==> config.mk <==
export PLATFORM = asap7
export DESIGN_NAME = ifid_hazard_controller_flat
export DESIGN_NICKNAME = d
export VERILOG_FILES = /design/src/rtl/ifid_hazard_controller_if.sv /design/src/rtl/ifid_hazard_controller.sv /design/src/flat_wrapper.sv
export SDC_FILE = /design/constraint.sdc
export NUM_CORES = 1
export LEC_CHECK = 0
export ABC_AREA = 0
export BUFFER_PORTS_ARGS = -buffer_cell BUFx2_ASAP7_75t_R
export CELL_PAD_IN_SITES_DETAIL_PLACEMENT = 1
export CELL_PAD_IN_SITES_GLOBAL_PLACEMENT = 2
export CORE_MARGIN = 1
export CORE_UTILIZATION = 30
export CORNER = TC
export DETAILED_ROUTE_END_ITERATION = 10
export PLACE_DENSITY_LB_ADDON = 0.1
export SLEW_MARGIN = 20
export SYNTH_ARGS = -nofsm -noshare
export SYNTH_HDL_FRONTEND = slang
export SYNTH_SLANG_ARGS = --single-unit
export TNS_END_PERCENT = 50
==> constraint.sdc <==
# times in ps, capacitances in fF
create_clock -name clk -period 340 [get_ports clk]
set_input_delay 34 -clock clk [delete_from_list [all_inputs] [get_ports clk]]
set_output_delay 34 -clock clk [all_outputs]
set_load 2 [all_outputs]
==> src/rtl/ifid_hazard_controller_if.sv <==
// Pipeline-side bundle between the fetch/decode stages and the IF/ID hazard controller.
// All signals are per-cycle levels with no valid/ready handshake: hazard inputs are sampled every cycle and the control outputs apply in that same cycle.
interface ifid_hazard_controller_if;
  logic       icache_hit;
  logic       branch_taken;
  logic       idex_mem_read;
  logic [4:0] idex_rt;
  logic [4:0] ifid_rs;
  logic [4:0] ifid_rt;
  logic       pc_write;
  logic       ifid_write;
  logic       ifid_flush;
  logic       idex_bubble;

  modport master (
    output icache_hit, branch_taken, idex_mem_read, idex_rt, ifid_rs, ifid_rt,
    input  pc_write, ifid_write, ifid_flush, idex_bubble
  );

  modport slave (
    input  icache_hit, branch_taken, idex_mem_read, idex_rt, ifid_rs, ifid_rt,
    output pc_write, ifid_write, ifid_flush, idex_bubble
  );
endinterface

==> src/rtl/ifid_hazard_controller.sv <==
// IF/ID advance/hold/flush sequencing with load-use, I-cache miss and taken-branch handling,
// plus saturating stall/flush counters and a sticky fetch-timeout flag.
module ifid_hazard_controller #(
  parameter int FLUSH_CYCLES = 2,
  parameter int MISS_LIMIT   = 16,
  parameter int CNT_WIDTH    = 16
) (
  input  logic                 clk,
  input  logic                 rstn,
  ifid_hazard_controller_if.slave bus,
  output logic                 fetch_timeout,
  output logic [CNT_WIDTH-1:0] stall_cycles,
  output logic [CNT_WIDTH-1:0] flush_events,
  output logic [1:0]           state
);

  localparam int MW = $clog2(MISS_LIMIT + 1);
  localparam logic [3:0]    FLUSH_RELOAD = 4'(FLUSH_CYCLES - 1);
  localparam logic [MW-1:0] MISS_MAX     = MW'(MISS_LIMIT);

  typedef enum logic [1:0] {
    RUN    = 2'd0,
    MISS   = 2'd1,
    FLUSH  = 2'd2,
    UNUSED = 2'd3
  } state_t;

  state_t        state_q, state_d;
  logic [3:0]    flush_cnt_q, flush_cnt_d;
  logic [MW-1:0] miss_cnt_q, miss_cnt_d;
  logic          lu;
  logic          branch_accept;
  logic          timeout_set;
  logic          pc_write, ifid_write, ifid_flush, idex_bubble;

  assign lu = bus.idex_mem_read && (bus.idex_rt != 5'd0) &&
              ((bus.idex_rt == bus.ifid_rs) || (bus.idex_rt == bus.ifid_rt));

  // State register
  always_ff @(posedge clk or posedge rstn) begin
    if (rstn) state_q <= RUN;
    else      state_q <= state_d;
  end

  // Next-state and sequencing counters
  always_comb begin
    state_d       = state_q;
    flush_cnt_d   = flush_cnt_q;
    miss_cnt_d    = miss_cnt_q;
    branch_accept = 1'b0;
    case (state_q)
      RUN, MISS: begin
        if (bus.branch_taken) begin
          branch_accept = 1'b1;
          flush_cnt_d   = FLUSH_RELOAD;
          miss_cnt_d    = '0;
          state_d       = (FLUSH_CYCLES > 1) ? FLUSH : RUN;
        end else if (lu) begin
          state_d = state_q;
        end else if (!bus.icache_hit) begin
          state_d = MISS;
          if (state_q == RUN)              miss_cnt_d = MW'(1);
          else if (miss_cnt_q != MISS_MAX) miss_cnt_d = miss_cnt_q + 1'b1;
        end else begin
          state_d    = RUN;
          miss_cnt_d = '0;
        end
      end
      FLUSH: begin
        if (bus.branch_taken) begin
          branch_accept = 1'b1;
          flush_cnt_d   = FLUSH_RELOAD;
        end else if (flush_cnt_q <= 4'd1) begin
          state_d     = RUN;
          flush_cnt_d = 4'd0;
        end else begin
          flush_cnt_d = flush_cnt_q - 4'd1;
        end
      end
      default: begin
        state_d     = RUN;
        flush_cnt_d = 4'd0;
        miss_cnt_d  = '0;
      end
    endcase
  end

  assign timeout_set = (miss_cnt_d == MISS_MAX) && (miss_cnt_d != '0);

  // Pipeline control outputs; reset forces a safe hold-and-flush pattern
  always_comb begin
    pc_write    = 1'b1;
    ifid_write  = 1'b1;
    ifid_flush  = 1'b0;
    idex_bubble = 1'b0;
    if (rstn) begin
      pc_write    = 1'b0;
      ifid_write  = 1'b0;
      ifid_flush  = 1'b1;
      idex_bubble = 1'b1;
    end else begin
      case (state_q)
        RUN, MISS: begin
          if (bus.branch_taken) begin
            ifid_flush = 1'b1;
          end else if (lu || !bus.icache_hit) begin
            pc_write    = 1'b0;
            ifid_write  = 1'b0;
            idex_bubble = 1'b1;
          end
        end
        FLUSH: ifid_flush = 1'b1;
        default: begin
          pc_write    = 1'b0;
          ifid_write  = 1'b0;
          ifid_flush  = 1'b1;
          idex_bubble = 1'b1;
        end
      endcase
    end
  end

  assign bus.pc_write    = pc_write;
  assign bus.ifid_write  = ifid_write;
  assign bus.ifid_flush  = ifid_flush;
  assign bus.idex_bubble = idex_bubble;
  assign state           = state_q;

  always_ff @(posedge clk or posedge rstn) begin
    if (rstn) begin
      flush_cnt_q   <= 4'd0;
      miss_cnt_q    <= '0;
      fetch_timeout <= 1'b0;
      stall_cycles  <= '0;
      flush_events  <= '0;
    end else begin
      flush_cnt_q <= flush_cnt_d;
      miss_cnt_q  <= miss_cnt_d;
      if (timeout_set) fetch_timeout <= 1'b1;
      if (!pc_write && (stall_cycles != '1)) stall_cycles <= stall_cycles + 1'b1;
      if (branch_accept && (flush_events != '1)) flush_events <= flush_events + 1'b1;
    end
  end

endmodule

==> src/flat_wrapper.sv <==
// flat-port wrapper written by rule: the top's interface ports become plain ports
module ifid_hazard_controller_flat 
#(
  parameter int FLUSH_CYCLES = 2,
  parameter int MISS_LIMIT   = 16,
  parameter int CNT_WIDTH    = 16
)
  (clk, rstn, fetch_timeout, stall_cycles, flush_events, state, bus_icache_hit, bus_branch_taken, bus_idex_mem_read, bus_idex_rt, bus_ifid_rs, bus_ifid_rt, bus_pc_write, bus_ifid_write, bus_ifid_flush, bus_idex_bubble);
  ifid_hazard_controller_if bus_i ();
  input  logic clk;
  input  logic rstn;
  output logic fetch_timeout;
  output logic [CNT_WIDTH-1:0] stall_cycles;
  output logic [CNT_WIDTH-1:0] flush_events;
  output logic [1:0] state;
  input wire logic [$bits(bus_i.icache_hit)-1:0] bus_icache_hit;
  input wire logic [$bits(bus_i.branch_taken)-1:0] bus_branch_taken;
  input wire logic [$bits(bus_i.idex_mem_read)-1:0] bus_idex_mem_read;
  input wire logic [$bits(bus_i.idex_rt)-1:0] bus_idex_rt;
  input wire logic [$bits(bus_i.ifid_rs)-1:0] bus_ifid_rs;
  input wire logic [$bits(bus_i.ifid_rt)-1:0] bus_ifid_rt;
  output wire logic [$bits(bus_i.pc_write)-1:0] bus_pc_write;
  output wire logic [$bits(bus_i.ifid_write)-1:0] bus_ifid_write;
  output wire logic [$bits(bus_i.ifid_flush)-1:0] bus_ifid_flush;
  output wire logic [$bits(bus_i.idex_bubble)-1:0] bus_idex_bubble;
  assign bus_i.icache_hit = bus_icache_hit;
  assign bus_i.branch_taken = bus_branch_taken;
  assign bus_i.idex_mem_read = bus_idex_mem_read;
  assign bus_i.idex_rt = bus_idex_rt;
  assign bus_i.ifid_rs = bus_ifid_rs;
  assign bus_i.ifid_rt = bus_ifid_rt;
  assign bus_pc_write = bus_i.pc_write;
  assign bus_ifid_write = bus_i.ifid_write;
  assign bus_ifid_flush = bus_i.ifid_flush;
  assign bus_idex_bubble = bus_i.idex_bubble;
  ifid_hazard_controller #(.FLUSH_CYCLES(FLUSH_CYCLES), .MISS_LIMIT(MISS_LIMIT), .CNT_WIDTH(CNT_WIDTH)) u_core (.clk(clk), .rstn(rstn), .bus(bus_i), .fetch_timeout(fetch_timeout), .stall_cycles(stall_cycles), .flush_events(flush_events), .state(state));
endmodule
==> results.tsv, run 1 <==
metric	value	unit
outcome	complete, no violations	
row cnt	41	
Ports	59	
largest family of logic cells by synthesized area	simple AND/OR/NAND/NOR gates	
worst r2r src	u_core.stall_cycles[0]$_DFFE_PP0P_	
Die X	13.2	um
Worst Skew	4.15	ps
CP arrival	376	ps
Leakage	35.9	nW
Die Ht	13.2	um
vias in the first global route	2787	
Starting Density	0.305	
H-tree Lvls	2	
commonest non-fill, non-tap cell in the layout	BUFx2	
Adder-Cell Fraction of Synth Area	0	
most frequent cells in the layout	BUFx2, DFFASRHQNx1, TIEHIx1, INVx1, BUFx3	
Crit Path Class	flop to flop	
Post-CTS Setup Repair Bufs	0	
Die Area	175	um2
drt via density	5.79	
Resized cells post-CTS	0	
Worst slew margin	0.581	
WP data required	385	ps
max_cap viols	0	
IO buf count	58	
area delta synth->final	29.2	%
r2r setup slk	9	ps
fin. max-slew vios	0	
Detailed Place HPWL	621	um
# hold bufs at CTS	0	
share of cells above drive strength 1	0.408	
Pre-Repair DR Iteration Count	3	
initial drt markers	29	
Yosys warning total	1	
measured slew at the worst slew-check pin	134	ps
Skew-Pair Late Insertion Delay	59	ps
final hold vios	0	
fin crit period	331	ps
final design utilization	0.394	
Setup Viol. Count Final	0	
synth unique cells	35	
core area	124	um2
DR WL/cell	1.66	um
Synth area leader	DFFASRHQNx1	
Compound-Gate Fraction of Synth Area	0.139	
Post-Synthesis Cells	254	
Min-Delay Path Class	input port to flop	
register area share after synthesis	0.442	
CTS root buffer	BUFx4	
DRC	0	
min-delay src	bus_icache_hit	
CP endpoint kind	flop	
Routed Antenna Nets	0	
fin crit share	0.972	
Sink Count	44	
CTS tree	done	
Antenna diodes	0	
Yosys top cell area share	0.442	
FF-to-FF path depth	6	
global placement routability congestion	0.528	
layout net count	401	
CTS buffer count	5	
mapped cell area	37.8	um2
fraction of synthesized cell area in xor and xnor cells	0.125	
Setup crit start	u_core.stall_cycles[0]$_DFFE_PP0P_	
P per Cell Area	10500	mW/mm2
hold path cells	3	
FILL cells	801	
final worst setup slack	9.43	ps
simple-gate share of the synthesized area	0.224	
CTS clk-pin slew, worst paths	26	ps
minimum setup slack after placement	5.44	ps
Max clock buf depth	2	
pin count of the biggest net entering global routing	45	
Crit Path Max Fanout	12	
Avg Inst Size Synth	0.149	um2
DRT Wirelength	771	um
Seq cells post-synth	44	
Vias	2686	
Startpoint Class	flop	
top cells by area, synth	DFFASRHQNx1, XNOR2x2, INVx1	
Placed Cells	452	
VDD IR max	5.14	mV
FMAX	3.03	GHz
first-pass GRT wire length	1280	um
GRT Residual Overflow	0	
Post-Layout Cell Count	464	
Total GRT Usage	0.0563	
## worst paths after layout
path	endpoint
max	u_core.stall_cycles[0]$_DFFE_PP0P_
min	u_core.miss_cnt_q[0]$_DFF_PP0_
max reg2reg	u_core.stall_cycles[0]$_DFFE_PP0P_
min reg2reg	u_core.flush_events[15]$_DFFE_PP0P_
max in group asynchronous	u_core.stall_cycles[7]$_DFFE_PP0P_
min in group asynchronous	u_core.stall_cycles[14]$_DFFE_PP0P_
## routing by layer
layer / wire [um] / global-route usage / up-vias / part of all wire
M4: 49 / 0.0260 / 34 / 0.064
M6: 0 / 0 / 0 / 0
M5: 25 / 0.0197 / 0 / 0.032
M1: - / - / 1053 / -
M7: 0 / 0 / - / 0
M2: 310 / 0.116 / 1506 / 0.40
M3: 386 / 0.114 / 93 / 0.50
## synthesized netlist by cell type (all sizes together)
| master | instances |
|---|---|
| AOI211 | 2 |
| OA21 | 6 |
| OA31 | 1 |
| OA33 | 2 |
| NOR2 | 7 |
| AND5 | 3 |
| AND3 | 4 |
| OAI21 | 11 |
| INV | 44 |
| OR5 | 8 |
| OR4 | 10 |
| XNOR2 | 29 |
| NOR3 | 3 |
| AOI21 | 5 |
| DFFASRHQN | 44 |
| NAND2 | 11 |
| OA211 | 1 |
| BUF | 7 |
| AO21 | 9 |
| AND4 | 2 |
| AO22 | 2 |
| OR3 | 18 |
| OA22 | 1 |
| AND2 | 14 |
| OR2 | 6 |
| TIEHI | 1 |
| AOI22 | 1 |
| AO31 | 2 |
## power by group
part | internal, mW | leakage (nW) | switching [mW] | total [mW]
registers | 0.169 | 7.46 | 0.0245 | 0.194
clock network | 0.0416 | 1.08 | 0.0536 | 0.0953
logic | 0.119 | 27.3 | 0.105 | 0.224
total | 0.330 | 35.9 | 0.184 | 0.513
## kinds of logic after synthesis
family / after synthesis
XOR/XNOR: 29
flip-flops: 44
AND/OR/NAND/NOR: 86
AO/OA/AOI/OAI: 43
other: 1
buffers and inverters: 51
## cell type report
| class | instances | area (um2) | area share |
|---|---|---|---|
| Multi-Input combinational cell | 158 | 18.4 | 0.378 |
| Sequential cell | 44 | 16.7 | 0.342 |
| Timing Repair Buffer | 84 | 6.50 | 0.133 |
| Tap cell | 82 | 2.39 | 0.0490 |
| Inverter | 44 | 1.95 | 0.0401 |
| Tie cell | 44 | 1.92 | 0.0395 |
| Clock buffer | 6 | 0.714 | 0.0146 |
| Clock inverter | 2 | 0.160 | 0.00329 |
## per-stage QoR
step | cell area, um2 | power [mW] | hold slack (ps) | setup TNS, ps
floorplan | 39.7 | 0.345 | 44.7 | -25.6
global placement | 47.5 | 0.423 | 61.2 | 0
detailed placement | 47.5 | 0.424 | 60.2 | 0
CTS | 48.4 | 0.518 | 4.25 | 0
global route | 48.8 | 0.538 | 3.25 | -0.438
finish | 48.8 | 0.513 | 5.73 | 0
## sequential cells by signal (all words and copies together), names as in the netlist
register / count
u_core.miss_cnt_q: 5
u_core.state: 2
u_core.flush_cnt_q: 4
u_core.flush_events: 16
u_core.stall_cycles: 16
u_core.fetch_timeout: 1
## worst max-delay path, stage by stage, from the launching register on
cell and delay [ps]:
DFFASRHQNx1 64, OR5x1 65, OR5x1 54, OA33x2 40
OAI21x1 27, BUFx3 38, XNOR2x2 24
(Power assumes the default switching activity.)
==> run 2, diff against run 1 <==
--- a/config.mk
+++ b/config.mk
@@ -6,7 +6,7 @@
 export NUM_CORES = 1
 export LEC_CHECK = 0
 export ABC_AREA = 0
-export BUFFER_PORTS_ARGS = -buffer_cell BUFx2_ASAP7_75t_R
+export BUFFER_PORTS_ARGS = -buffer_cell BUFx4_ASAP7_75t_R
 export CELL_PAD_IN_SITES_DETAIL_PLACEMENT = 1
 export CELL_PAD_IN_SITES_GLOBAL_PLACEMENT = 2
 export CORE_MARGIN = 1
@@ -14,6 +14,7 @@
 export CORNER = TC
 export DETAILED_ROUTE_END_ITERATION = 10
 export PLACE_DENSITY_LB_ADDON = 0.1
+export RECOVER_POWER = 25
 export SLEW_MARGIN = 20
 export SYNTH_ARGS = -nofsm -noshare
 export SYNTH_HDL_FRONTEND = slang
==> run 2 against run 1 <==
Global-route usage is essentially flat. Worst hold slack gained 5.0 ps. Largest power group unchanged. Maximum frequency grew 2.4%. Flip-flop and latch count is the same. Sequential share of layout area shrank 0.93 points. Utilization grew 1.1 points. Die area is the same. Final area grew 2.8%.
==> results.tsv, run 2 (synthesis results as in run 1) <==
metric	value	unit	change
outcome	complete, no violations		unchanged
clock power share	0.171		was 0.186
vias in the first global route	2729		was 2787
Post-DP Area	49.3	um2	was 47.5 um2
WP data required	383	ps	was 385 ps
Largest stage delay, worst path	67	ps	was 65 ps
measured slew at the worst slew-check pin	196	ps	was 134 ps
Detailed Place HPWL	630	um	was 621 um
global placement routability congestion	0.532		was 0.528
M2 Routed Length	310	um	unchanged
Skew-Pair Late Insertion Delay	57	ps	was 59 ps
sequence of cells on the critical path	OR5x1, OR5x1, OA33x2, OAI21x1, OR5x1, XNOR2x2		was OR5x1, OR5x1, OA33x2, OAI21x1, BUFx3, XNOR2x2
fin crit share	0.949		was 0.972
Die X	13.2	um	unchanged
Resized cells post-CTS	0		unchanged
net switching power	177	uW	was 184 uW
Pre-Repair DR Iteration Count	3		unchanged
share of cells above drive strength 1	0.401		was 0.408
CTS root buffer	BUFx4		unchanged
setup TNS	0	ps	unchanged
Highest Signal Layer	M5		unchanged
Crit path max-delay family	simple AND/OR/NAND/NOR gates		unchanged
Post-CTS Setup Repair Bufs	0		unchanged
routed wl M4	49	um	unchanged
initial drt markers	46		was 29
Routed Antenna Nets	0		unchanged
area delta synth->final	32.7	%	was 29.2%
IO buf count	58		unchanged
CTS clk-pin slew, worst paths	24	ps	was 26 ps
Die Area	175	um2	unchanged
layout net count	398		was 401
first-pass GRT wire length	1270	um	was 1280 um
commonest non-fill, non-tap cell in the layout	BUFx4		was BUFx2
Seq pwr share	0.370		was 0.377
DR WL/cell	1.67	um	was 1.66 um
Fin Hold WS	10.7	ps	was 5.73 ps
CTS tree	done		unchanged
DRC	0		unchanged
Worst path most repeated cell	OR5x1		unchanged
final instance area	50.1	um2	was 48.8 um2
Sink Count	44		unchanged
drt via density	5.72		was 5.79
Ports	59		unchanged
Total GRT Usage	0.0562		was 0.0563
Int Pwr	348	uW	was 330 uW
GRT Residual Overflow	0		unchanged
row cnt	41		unchanged
Vias	2638		was 2686
CP Buf/Inv Count	0		was 1
max_cap viols	0		unchanged
CTS buffer count	5		unchanged
Startpoint Class	flop		unchanged
Setup Viol. Count Final	0		unchanged
Antenna diodes	0		unchanged
Max clock buf depth	2		unchanged
Crit Path Max Fanout	12		unchanged
Worst slew margin	0.386		was 0.581
CP arrival	366	ps	was 376 ps
Min-Delay Path Class	input port to flop		unchanged
CP max stage cell	DFFASRHQNx1		was OR5x1
fin crit period	323	ps	was 331 ps
VDD IR max	5.14	mV	about the same
RSZ-0062 raised after global routing	false		
P per Cell Area	10500	mW/mm2	about the same
FMAX	3.10	GHz	was 3.03 GHz
core area	124	um2	unchanged
final hold vios	0		unchanged
pin count of the biggest net entering global routing	45		unchanged
# hold bufs at CTS	0		unchanged
fin. max-slew vios	0		unchanged
Starting Density	0.305		unchanged
most frequent cells in the layout	BUFx4, DFFASRHQNx1, TIEHIx1, INVx1, XNOR2x2		was BUFx2, DFFASRHQNx1, TIEHIx1, INVx1, BUFx3
DRT Wirelength	769	um	was 771 um
Worst Skew	3.21	ps	was 4.15 ps
Leakage	39.4	nW	was 35.9 nW
H-tree Lvls	2		unchanged
DR WL M3	382	um	was 386 um
Die Ht	13.2	um	unchanged
Crit Path Class	flop to flop		unchanged
Comb pwr share	0.459		was 0.437
CP endpoint kind	flop		unchanged
Net Sw Frac	0.337		was 0.358
largest registers	u_core.flush_events x16, u_core.stall_cycles x16, u_core.miss_cnt_q x5		unchanged
-- run 2: metrics by stage --
stage / setup slack [ps] / std cells / total power, mW / util
2_1_floorplan: -8.88 / 297 / 0.345 / -
3_3_place_gp: 22.5 / 453 / 0.443 / 0.399
3_5_place_dp: 17.1 / 453 / 0.445 / 0.399
4_1_cts: 15.6 / 461 / 0.535 / 0.405
5_1_grt: 7.41 / 461 / 0.550 / 0.405
6_report: 17.3 / 461 / 0.526 / 0.405
-- run 2: final cells by class --
cell class,count,area [um2]
flip-flops and latches,44,16.7
well taps,82,2.39
multi-input cells,158,18.4
tie cells,44,1.92
repair buffers,81,7.92
fillers,798,73.6
inverters,44,1.94
clock buffers,8,0.831
-- run 2: per-layer routing --
| metal | vias to the layer above | global-route usage |
|---|---|---|
| M1 | 1045 | - |
| M2 | 1466 | 0.119 |
| M3 | 95 | 0.114 |
| M4 | 32 | 0.0244 |
| M5 | 0 | 0.0187 |
| M6 | 0 | 0 |
| M7 | - | 0 |
-- run 2: path summary, 6_finish.rpt --
| check | startpoint | endpoint | slack, ps | cells after the start |
|---|---|---|---|---|
| min in group asynchronous | rstn | u_core.stall_cycles[14]$_DFFE_PP0P_ | 52 | 3 |
| worst max-delay path | u_core.stall_cycles[3]$_DFFE_PP0P_ | u_core.stall_cycles[4]$_DFFE_PP0P_ | 17 | 6 |
| worst min-delay path | bus_icache_hit | u_core.miss_cnt_q[0]$_DFF_PP0_ | 11 | 3 |
| worst min register to register | u_core.flush_events[15]$_DFFE_PP0P_ | u_core.flush_events[15]$_DFFE_PP0P_ | 58 | 1 |
| max in group asynchronous | rstn | u_core.flush_cnt_q[3]$_DFFE_PP0P_ | 249 | 3 |
| worst max register to register | u_core.stall_cycles[3]$_DFFE_PP0P_ | u_core.stall_cycles[4]$_DFFE_PP0P_ | 17 | 6 |
-- run 2: worst min-delay path, delay by kind of cell --
| kind | cells | cell delay (ps) |
|---|---|---|
| buffers and inverters | 1 | 22 |
| and+or+nand+nor | 2 | 27 |
-- run 2: power groups by stage --
| stage | Clock [mW] | Sequential, mW | Combinational [mW] |
|---|---|---|---|
| after CTS | 0.0933 | 0.196 | 0.246 |
| final | 0.0897 | 0.195 | 0.242 |
| after detailed placement | 0 | 0.200 | 0.245 |
| after global placement | 0 | 0.199 | 0.244 |
| after floorplan | 0 | 0.205 | 0.140 |
| after global routing | 0.0977 | 0.198 | 0.254 |
==> run 3, diff against run 2 <==
==> constraint.sdc (replaced) <==
# times in ps, capacitances in fF
create_clock -name clk -period 400 [get_ports clk]
set_input_delay 60 -clock clk [delete_from_list [all_inputs] [get_ports clk]]
set_output_delay 60 -clock clk [all_outputs]
set_load 2 [all_outputs]
==> run 3 against run 2 <==
Flip-flop and latch count stayed put. Setup slack better by 20 ps. Via count fell by 0.83%. Critical path depth down 1. Register-to-register slack better by 21 ps. Sequential share of layout area grew 0.89 points. Clock-buffer cell count did not move. Clock skew up 0.33 ps. Total power is 14% lower. Utilization is 1.1 points lower. Highest routed layer unchanged. Non-clock buffer count is 18 lower. Critical endpoint is now bus_idex_bubble. Worst hold slack improved by 24 ps.
==> results.tsv, run 3 (synthesis results as in run 1) <==
metric	value	unit	change
Post-Layout Cell Count	443		was 461
area delta synth->final	29.3	%	was 32.7%
fin crit share	0.907		
setup TNS	0	ps	unchanged
CTS clk-pin slew, worst paths	25	ps	was 24 ps
Crit Path Class	flop to output pin		was flop to flop
Worst slew margin	0.386		about the same
Detailed Place HPWL	608	um	was 630 um
fin. max-slew vios	0		unchanged
core area	124	um2	unchanged
Worst Skew	3.55	ps	was 3.21 ps
Total GRT Usage	0.0554		was 0.0562
area of the multi-input gates	18.4	um2	unchanged
WP data required	340	ps	was 383 ps
Pre-Repair DR Iteration Count	3		unchanged
max_cap viols	0		unchanged
Post-CTS Setup Repair Bufs	0		unchanged
commonest non-fill, non-tap cell in the layout	BUFx4		unchanged
final design utilization	0.394		was 0.405
Routed Antenna Nets	0		unchanged
IO buf count	58		unchanged
DR WL/cell	1.71	um	was 1.67 um
Ports	59		unchanged
Die Ht	13.2	um	unchanged
drt via density	5.91		was 5.72
Placed Cells	435		was 453
fin crit period	363	ps	
Setup Viol. Count Final	0		unchanged
Antenna diodes	0		unchanged
H-tree Lvls	2		unchanged
final hold vios	0		unchanged
worst r2r src	u_core.stall_cycles[1]$_DFFE_PP0P_		was u_core.stall_cycles[3]$_DFFE_PP0P_
measured slew at the worst slew-check pin	196	ps	about the same
Leakage	37.3	nW	was 39.4 nW
DRC	0		unchanged
hold path cells	3		unchanged
CTS tree	done		unchanged
GRT Residual Overflow	0		unchanged
layout net count	380		was 398
Starting Density	0.305		unchanged
Setup crit start	u_core.state[1]$_DFFE_PP0P_		was u_core.stall_cycles[3]$_DFFE_PP0P_
Skew-Pair Late Insertion Delay	58	ps	was 57 ps
outcome	complete, no violations		unchanged
first-pass GRT wire length	1280	um	was 1270 um
FF-to-FF path depth	6		unchanged
VDD IR max	3.94	mV	was 5.14 mV
P per Cell Area	9220	mW/mm2	was 10500 mW/mm2
CP endpoint kind	output pin		was flop
vias in the first global route	2660		was 2729
initial drt markers	49		was 46
min-delay src	bus_icache_hit		unchanged
share of cells above drive strength 1	0.371		was 0.401
Crit Path Max Fanout	9		was 12
Resized cells post-CTS	0		unchanged
FF+latch area	16.7	um2	unchanged
DRT Wirelength	757	um	was 769 um
most frequent cells in the layout	BUFx4, DFFASRHQNx1, TIEHIx1, INVx1, XNOR2x2		unchanged
Min-Delay Path Class	input port to flop		unchanged
row cnt	41		unchanged
RSZ-0062 raised after global routing	false		unchanged
FMAX	2.76	GHz	
Die Area	175	um2	unchanged
FILL cells	749		was 798
Max clock buf depth	2		unchanged
CTS root buffer	BUFx4		unchanged
# hold bufs at CTS	0		unchanged
largest registers	u_core.flush_events x16, u_core.stall_cycles x16, u_core.miss_cnt_q x5		unchanged
Die X	13.2	um	unchanged
CTS buffer count	5		unchanged
Sink Count	44		unchanged
global placement routability congestion	0.520		was 0.532
Startpoint Class	flop		unchanged
pin count of the biggest net entering global routing	45		unchanged
CP arrival	303	ps	was 366 ps
Vias	2616		was 2638
run 3: changes by cell type in the layout (fill, tap and decap cells not counted), sizes merged:
cell,delta
BUF,-18
run 3: worst paths after layout:
kind                                                            end  slack [ps]
worst max-delay path                                bus_idex_bubble          37
worst min-delay path                 u_core.miss_cnt_q[0]$_DFF_PP0_          34
worst max register to register   u_core.stall_cycles[4]$_DFFE_PP0P_          38
worst min register to register  u_core.flush_events[15]$_DFFE_PP0P_          59
max in group asynchronous       u_core.stall_cycles[11]$_DFFE_PP0P_         284
min in group asynchronous               u_core.state[0]$_DFFE_PP0P_          79
run 3: per-stage QoR:
| stage | worst slack (ps) | total power [mW] | cell area [um2] | hold slack [ps] |
|---|---|---|---|---|
| finish | 37.2 | 0.450 | 48.8 | 34.5 |
| global route | 22.0 | 0.468 | 48.8 | 33.5 |
| CTS | 33.0 | 0.456 | 48.8 | 34.4 |
| detailed placement | 34.3 | 0.362 | 47.7 | 60.9 |
| global placement | 37.6 | 0.361 | 47.7 | 60.9 |
| floorplan | 17.2 | 0.293 | 39.6 | 56.1 |
run 3: routing by layer:
metal / vias up / wire (um) / GRT usage
M1: 1009 / - / -
M2: 1461 / 316 / 0.122
M3: 111 / 364 / 0.110
M4: 35 / 48 / 0.0210
M5: 0 / 27 / 0.0197
M6: 0 / 0 / 0
M7: - / 0 / 0
run 3: critical path: stages (launching register included):
cell         delay (ps)
DFFASRHQNx1          96
NAND2x1              44
AO21x1               39
AND2x2               29
INVx1                 9
BUFx4                26
run 3: area by class of cell:
type | count | share of cell area
clock buffer | 8 | 0.0224
inverter | 44 | 0.0397
tie | 44 | 0.0394
sequential | 44 | 0.342
multi-input combinational | 158 | 0.378
tap | 82 | 0.0490
timing repair buffer | 63 | 0.130
run 3: where the power goes:
group | total [mW] | switching [mW] | internal, mW
Clock | 0.0946 | 0.0427 | 0.0519
Sequential | 0.174 | 0.0305 | 0.144
Combinational | 0.181 | 0.0767 | 0.104
